### config.mk
export PLATFORM = ihp-sg13g2
export DESIGN_NAME = async_fifo_wr_ctrl
export DESIGN_NICKNAME = d
export VERILOG_FILES = /design/src/rtl/async_fifo_wr_ctrl.sv
export SDC_FILE = /design/constraint.sdc
export NUM_CORES = 1
export LEC_CHECK = 0
export BUFFER_PORTS_ARGS = -buffer_cell sg13g2_buf_2
export CORE_AREA = 24 24 91 94
export CTS_BUF_LIST = sg13g2_buf_4 sg13g2_buf_8
export DETAILED_ROUTE_END_ITERATION = 8
export DIE_AREA = 0 0 115 118
export PLACE_DENSITY = 0.67
export SYNTH_ARGS = -nofsm -noshare
export SYNTH_HDL_FRONTEND = slang
export SYNTH_SLANG_ARGS = --single-unit
export TNS_END_PERCENT = 30
### constraint.sdc
create_clock -name W_CLK -period 1.6 [get_ports W_CLK]
set_input_delay 0.24 -clock W_CLK [delete_from_list [all_inputs] [get_ports W_CLK]]
set_output_delay 0.24 -clock W_CLK [all_outputs]
set_load 0.03 [all_outputs]
### src/rtl/async_fifo_wr_ctrl.sv
// Write-side pointer/flag controller of a dual-clock FIFO, entirely in the W_CLK domain.
// Optional sticky overflow flag W_OVF is built when WR_OVF_FLAG_EN is defined.
module async_fifo_wr_ctrl #(
  parameter int B_WIDTH     = 3,
  parameter int SYNC_STAGES = 2,
  parameter int AF_MARGIN   = 1
) (
  input  logic               W_CLK,
  input  logic               W_RST,
  input  logic               W_INC,
  input  logic [B_WIDTH:0]   G_rptr,
  output logic [B_WIDTH:0]   G_wptr,
  output logic [B_WIDTH-1:0] W_addr,
  output logic               W_EN,
  output logic               W_FULL,
  output logic               W_ALMOST_FULL,
  output logic [B_WIDTH:0]   W_LEVEL
`ifdef WR_OVF_FLAG_EN
  ,
  output logic               W_OVF
`endif
);

  localparam logic [B_WIDTH:0] DEPTH  = {1'b1, {B_WIDTH{1'b0}}};
  localparam logic [B_WIDTH:0] ONE    = {{B_WIDTH{1'b0}}, 1'b1};
  localparam logic [B_WIDTH:0] AF_LIM = AF_MARGIN[B_WIDTH:0];

  logic [B_WIDTH:0] wbin;
  logic [B_WIDTH:0] wgray;
  logic [B_WIDTH:0] sync_q [SYNC_STAGES];
  logic [B_WIDTH:0] rsync;
  logic [B_WIDTH:0] rbin;
  logic [B_WIDTH:0] free_slots;

  // Handshake: the producer raises W_INC; a write is taken on the edge where
  // W_EN is high (W_INC & ~W_FULL, never during reset). Refused requests are dropped.
  assign W_EN   = W_INC & ~W_FULL & ~W_RST;
  assign W_addr = wbin[B_WIDTH-1:0];
  assign wgray  = wbin ^ (wbin >> 1);
  assign rsync  = sync_q[SYNC_STAGES-1];

  always_ff @(posedge W_CLK or posedge W_RST) begin
    if (W_RST) begin
      wbin   <= '0;
      G_wptr <= '0;
    end else begin
      if (W_INC & ~W_FULL) wbin <= wbin + ONE;
      G_wptr <= wgray;
    end
  end

  // Plain flop chain: the Gray read pointer changes one bit at a time, so no logic between stages.
  always_ff @(posedge W_CLK or posedge W_RST) begin
    if (W_RST) begin
      for (int i = 0; i < SYNC_STAGES; i++) sync_q[i] <= '0;
    end else begin
      sync_q[0] <= G_rptr;
      for (int i = 1; i < SYNC_STAGES; i++) sync_q[i] <= sync_q[i-1];
    end
  end

  always_comb begin
    rbin          = '0;
    rbin[B_WIDTH] = rsync[B_WIDTH];
    for (int i = B_WIDTH - 1; i >= 0; i--) rbin[i] = rbin[i+1] ^ rsync[i];
  end

  // Full when the write pointer is one lap ahead of the (possibly stale) read pointer.
  assign W_FULL        = (wgray == {~rsync[B_WIDTH:B_WIDTH-1], rsync[B_WIDTH-2:0]});
  assign W_LEVEL       = wbin - rbin;
  assign free_slots    = DEPTH - W_LEVEL;
  assign W_ALMOST_FULL = (free_slots <= AF_LIM);

`ifdef WR_OVF_FLAG_EN
  always_ff @(posedge W_CLK or posedge W_RST) begin
    if (W_RST) W_OVF <= 1'b0;
    else if (W_INC & W_FULL) W_OVF <= 1'b1;
  end
`endif

endmodule

==> summary.md, run 1 <==
| Metric | Value |
|---|---|
| Run status | `complete, no violations` |
| Rel. slew slack | `0.917` |
| Max-fanout violation count | `0` |
| Unrepaired setup endpoints after global routing | `yes` |
| Drt pass-1 iters | `4` |
| Post-DR wirelength/cell | `23.9 µm` |
| Final min period | `around 1600 ps` |
| Hold Path Origin | `G_rptr[1]` |
| CTS H-Tree Depth | `2` |
| CTS tree | `built` |
| Initial antenna violation count | `0` |
| #FFs+latches synth | `16` |
| Critical-path cell list | `xnor2_1, nand2_2, o21ai_1, a221oi_1, a21o_1, o21ai_1, buf_2` |
| Core Box Area | `~0.0043 mm²` |
| CTS root buf | `buf_4` |
| Starting Density | `0.391` |
| Largest area contributor in the netlist | `dfrbpq_1` |
| Latest clock arrival within the worst-skew pair | `between 150 and 200 ps` |
| Distinct cells, synth | `24` |
| Port Buffers | `20` |
| Critical Path Max Stage Delay | `250 ps` |
| Gpl congestion | `0.475` |
| Vias in the first global route | `~800` |
| Area of the multi-input gates | `about 800 µm²` |
| Layout Skew | `2.56 ps` |
| Drt drc | `0` |
| Crit. End Element | `output pin` |
| Total gr overflow | `0` |
| Drt first-iter violations | `64` |
| Clock transition at path regs | `40 ps` |
| CTS Buffer Depth | `2` |
| First-pass GRT wire length | `approximately 5.1 mm` |
| Worst vdd ir | `just over 7000 µV` |
| Switching Fraction | `0.371` |
| Slowest-stage cell, CP | `dfrbpq_2` |
| Final wirelength | `3.38 mm` |
| Ys Warns | `1` |
| Area growth syn-to-layout | `25.7%` |
| Die Wd | `between 100 and 150 µm` |
| CP max FO | `7` |
| Seq/Total Area, Yosys | `0.467` |
| Fmax | `~0.64 GHz` |
| Worst-margin pin slew | `209 ps` |
| I/O pin count | `21` |
| Synth Net Count | `roughly 110` |
| Final-report hold violation count | `0` |
| Tapcells | `0` |
| Total GRT Usage | `0.0347` |
| NetSw | `between 700 and 800 µW` |
| Final period utilization | `0.970` |
| Max_cap viols | `0` |
| Reg power frac | `0.407` |
| Dpl hpwl | `~2.6 mm` |
| Synth top area cells | `dfrbpq_1 (47%), xnor2_1 (9.5%), xor2_1 (6.9%)` |
| Cell Pwr Density | `~900 mW/mm²` |
| Flip-flop and latch area | `about 800 µm²` |
| Via count | `roughly 840` |
| Combinational Power Share | `0.489` |
| Leakage power | `approximately 150 nW` |
| Netlist Area Pre-Place | `approximately 0.0017 mm²` |
| Pint | `1.20 mW` |
| Fraction of layout cells with a size suffix above 1 | `0.291` |
| Final ANT Viol Nets | `0` |
| CP Class | `register to output pin` |
| Worst setup startpoint | `wbin[2]$_DFFE_PP0P_` |
| Clock Power Share | `0.104` |
| Worst min-delay path class | `primary input to register` |
| DIE HEIGHT | `118 µm` |
| Most frequent CP cell | `o21ai_1` |
| Fillers | `roughly 260` |
| Crit path DAT | `1310 ps` |
| Reg2reg start | `rsync[1]$_DFF_PP0_` |
| Die ar. | `0.0136 mm²` |
| Number of buffers created by CTS | `5` |
| Total Power | `between 1.5 and 2 mW` |
| Syn_area_per_cell | `approximately 17 µm²` |
| Final nets | `150` |
| Family with the most delay on the worst path | `compound AO/OA/AOI/OAI gates` |
| Most frequent cells in the layout | `buf_1 (22), buf_2 (21), xnor2_1 (11), dfrbpq_1 (10), xor2_1 (8)` |
| Commonest non-fill, non-tap cell in the layout | `buf_1` |
| Worst Path Required | `about 1400 ps` |
| # rows | `17` |
| WP buf/inv | `1` |
| Most used DFF post-synth | `dfrbpq_1` |
| Fin util | `0.492` |
| CP Launch Type | `register` |
| Setup-failing EPs final | `0` |
| Number of diodes | `0` |
| Synth top area share | `0.467` |
| Clk sinks | `16` |
| Largest net degree at the start of global routing | `9` |
| Pins Over Slew Limit | `0` |
| Vias/cell | `~6` |
| Cells after Synth | `between 90 and 100` |
routing by layer:
layer   GRT usage  part of all wire  wire [µm]
Metal2     0.0856              0.56       1900
Metal3     0.0558              0.41       1390
Metal4          0             0.026         88
Metal5          0                 0          0
per-stage QoR:
step | hold WS, ps | instance area [µm²] | setup TNS, ps | std cells | setup WS, ps
floorplan | 184 | 1680 | 0 | 99 | 80.5
global placement | 184 | 1850 | 0 | 121 | 166
detailed placement | 184 | 1850 | 0 | 121 | 120
CTS | 139 | 1980 | 0 | 134 | 12.8
global route | 135 | 2110 | -85.2 | 141 | -60.6
finish | 148 | 2110 | 0 | 141 | 48.3
path summary, 6_finish.rpt:
kind | to | slack, ps | cells after the start
max | W_ALMOST_FULL | 50 | 7
min | sync_q[5]$_DFF_PP0_ | 150 | 1
max reg2reg | wbin[3]$_DFFE_PP0P_ | 400 | 7
min reg2reg | rsync[1]$_DFF_PP0_ | 200 | 0
max in group asynchronous | sync_q[4]$_DFF_PP0_ | 930 | 3
min in group asynchronous | sync_q[7]$_DFF_PP0_ | 410 | 2
power by group through the flow:
stage	Clock [mW]	Sequential [mW]	Combinational (mW)
after detailed placement	0	0.773	0.887
final	0.199	0.781	0.936
after CTS	0.207	0.774	0.913
after global placement	0	0.771	0.863
after global routing	0.222	0.794	1.03
after floorplan	0	0.784	0.618
logic make-up after synthesis:
family | share of synthesized area
and+or+nand+nor | 0.145
DFF | 0.467
muxes | 0.0216
xor gates and xnor gates | 0.164
AOI/OAI and AO/OA | 0.125
buffers and inverters | 0.0768
synthesized netlist by cell type (2+ instances only):
master     n
dfrbpq_1  16
xnor2_1   11
xor2_1     8
a21oi_1    6
nand2_1    6
nand3_1    6
o21ai_1    6
buf_1      5
inv_1      5
nor2_1     4
a221oi_1   3
a22oi_1    3
buf_2      3
nand2b_1   3
a21o_1     2
and2_1     2
mux2_1     2
nand3b_1   2
cell type report:
cell class / count / area share
clock buffers: 5 / 0.0344
inverters: 5 / 0.0138
multi-input cells: 68 / 0.369
flip-flops and latches: 16 / 0.377
repair buffers: 47 / 0.206
what timing repair did:
item | in CTS | in global routing
hold buffers | 0 | 0
setup buffers | 8 | 7
setup endpoints to repair | 2 | 5
resized for setup | 4 | 13
pin swaps | 3 | 11
hold endpoints to repair | 0 | 0
state kept, by name (all words and copies together) (netlist names):
register	count
rsync	4
sync_q	4
G_wptr	4
wbin	4
Note: power is estimated with default switching activity, not from simulation.
==> run 2: changes to the inputs <==
==> constraint.sdc (replaced) <==
create_clock -name W_CLK -period 1.6 [get_ports W_CLK]
set_input_delay 0.08 -clock W_CLK [delete_from_list [all_inputs] [get_ports W_CLK]]
set_output_delay 0.08 -clock W_CLK [all_outputs]
set_load 0.03 [all_outputs]
==> summary.md, run 2 (synthesis results as in run 1) <==
| Metric | Value |
|---|---|
| CP Class | `register to output pin` |
| Fillers | `263 (+3.1%)` |
| Unrepaired setup endpoints after global routing | `no` |
| Final wirelength | `3.07 mm (-9.1%)` |
| CTS tree | `built` |
| Max_cap viols | `0 (unchanged)` |
| Core Box Area | `0.00429 mm² (unchanged)` |
| Reg2reg start | `wbin[0]$_DFFE_PP0P_` |
| Max-fanout violation count | `0 (unchanged)` |
| Fmax | `0.660 GHz (+2.5%)` |
| Layout Skew | `2.16 ps (-0.402 ps)` |
| DIE HEIGHT | `118 µm (unchanged)` |
| Final non-filler cell total | `131 (-7.1%)` |
| CP max FO | `5 (-2)` |
| Final ANT Viol Nets | `0 (unchanged)` |
| PostCTS Resize Cnt | `0 (-4)` |
| Die ar. | `0.0136 mm² (unchanged)` |
| Tapcells | `0 (unchanged)` |
| Critical-path cell list | `buf_1, xor2_1, nand3_1, o21ai_1, a22oi_1, a21o_1, o21ai_1, buf_2` |
| Worst setup path end | `W_ALMOST_FULL` |
| Final min period | `1510 ps (-37.1 ps)` |
| Worst Path Required | `1520 ps (+160 ps)` |
| Cell area after layout | `0.00199 mm² (-5.7%)` |
| Number of buffers created by CTS | `5 (unchanged)` |
| Initial antenna violation count | `0 (unchanged)` |
| Clock transition at path regs | `30 ps (about the same)` |
| Largest net degree at the start of global routing | `9 (unchanged)` |
| CP Launch Type | `register` |
| Setup-failing EPs final | `0 (unchanged)` |
| Post-DR wirelength/cell | `23.4 µm (-2.1%)` |
| Final-report hold violation count | `0 (unchanged)` |
| Latest clock arrival within the worst-skew pair | `180 ps (about the same)` |
| CTS root buf | `buf_4` |
| Clk sinks | `16 (unchanged)` |
| Area growth syn-to-layout | `18.6%` |
| I/O pin count | `21 (unchanged)` |
| First-pass GRT wire length | `4.81 mm (-5.0%)` |
| Critical Path Max Stage Delay | `240 ps (about the same)` |
| # rows | `17 (unchanged)` |
| Cell Pwr Density | `922 mW/mm² (+1.5%)` |
| Drt pass-1 iters | `4 (unchanged)` |
| Total GRT Usage | `0.0336 (-0.00107)` |
| Commonest non-fill, non-tap cell in the layout | `buf_2` |
| Fraction of layout cells with a size suffix above 1 | `0.198 (-0.0923)` |
| Most frequent cells in the layout | `buf_2 (20), dfrbpq_1 (16), buf_1 (13), xnor2_1 (11), xor2_1 (8)` |
| Port Buffers | `20 (unchanged)` |
| Drt first-iter violations | `44 (-31%)` |
| R2R Setup Slk | `380 ps (-20 ps)` |
| Starting Density | `0.391 (unchanged)` |
| Worst setup startpoint | `rsync[3]$_DFF_PP0_` |
| CTS Buffer Depth | `2 (unchanged)` |
| Crit path DAT | `1430 ps (+120 ps)` |
| CTS H-Tree Depth | `2 (unchanged)` |
| Worst vdd ir | `6400 µV (-11%)` |
| Dpl cell area | `0.00184 mm² (-0.39%)` |
| Worst r2r dst | `wbin[3]$_DFFE_PP0P_` |
| Dpl hpwl | `2.40 mm (-6.6%)` |
| Number of diodes | `0 (unchanged)` |
| Final nets | `140 (-6.7%)` |
| Reg2Reg Depth | `6 (-1)` |
| Run status | `complete, no violations` |
| Drt drc | `0 (unchanged)` |
| Leakage power | `152 nW (+3.5%)` |
| Rel. slew slack | `0.900 (-0.0168)` |
| Worst min-delay path class | `primary input to async pin` |
| Vias in the first global route | `793 (-0.75%)` |
| Crit. End Element | `output pin` |
| Area of the multi-input gates | `766 µm² (-1.6%)` |
| Flip-flop and latch area | `784 µm² (-1.4%)` |
| Setup TNS Final | `0 ps (unchanged)` |
| Die Wd | `115 µm (unchanged)` |
| Worst-margin pin slew | `251 ps (+42.2 ps)` |
| Most frequent CP cell | `o21ai_1` |
| Gpl congestion | `0.474 (-0.27%)` |
| Slowest-stage cell, CP | `dfrbpq_1` |
| Placed cell count | `120 (-0.83%)` |
| Pins Over Slew Limit | `0 (unchanged)` |
| Total gr overflow | `0 (unchanged)` |
| Total Power | `1.83 mW (-4.3%)` |
| Final period utilization | `0.947 (-0.0232)` |
| Via count | `749 (-10%)` |
| Vias/cell | `5.72 (-3.5%)` |
-- run 2: through the flow --
stage / utilization / setup slack, ps / hold WS, ps
floorplan: - / 173 / 112
global placement: 0.429 / 286 / 171
detailed placement: 0.429 / 280 / 171
CTS: 0.461 / 60.5 / 116
global route: 0.464 / 2.28 / 117
finish: 0.464 / 85.5 / 118
-- run 2: cell type report --
class	count	area share
Multi-Input combinational cell	68	0.385
Inverter	5	0.0137
Timing Repair Buffer	37	0.171
Sequential cell	16	0.394
Clock buffer	5	0.0365
-- run 2: worst min-delay path by stage --
stage                   start                   to  cells after the start
finish                  W_RST  sync_q[5]$_DFF_PP0_                      2
global route            W_RST  sync_q[5]$_DFF_PP0_                      2
detailed placement  G_rptr[0]  sync_q[4]$_DFF_PP0_                      1
global placement    G_rptr[1]  sync_q[5]$_DFF_PP0_                      1
CTS                     W_RST  sync_q[5]$_DFF_PP0_                      2
floorplan           G_rptr[0]  sync_q[4]$_DFF_PP0_                      0
-- run 2: metal layers --
layer	part of all wire	routed length, µm	GRT usage
Metal4	0.0065	20	0
Metal2	0.57	1760	0.0845
Metal5	0	0	0
Metal3	0.42	1290	0.0528
-- run 2: what timing repair did --
action,4_1_cts,5_1_grt
endpoints found under the hold margin,4,0
setup buffers,0,2
endpoints found under the setup margin,0,1
hold buffers,4,0
-- run 2: worst max-delay path, delay by kind of cell (launching register included) --
family	cells	cell delay, ps
flip-flops	1	240
buffers and inverters	2	300
AND/OR/NAND/NOR	1	110
AO/OA/AOI/OAI	4	400
XOR/XNOR	1	210
-- run 2: where the power goes --
part           switching [mW]  internal, mW
logic                   0.527         0.350
clock network          0.0856         0.114
registers              0.0652         0.692
total                   0.678          1.16
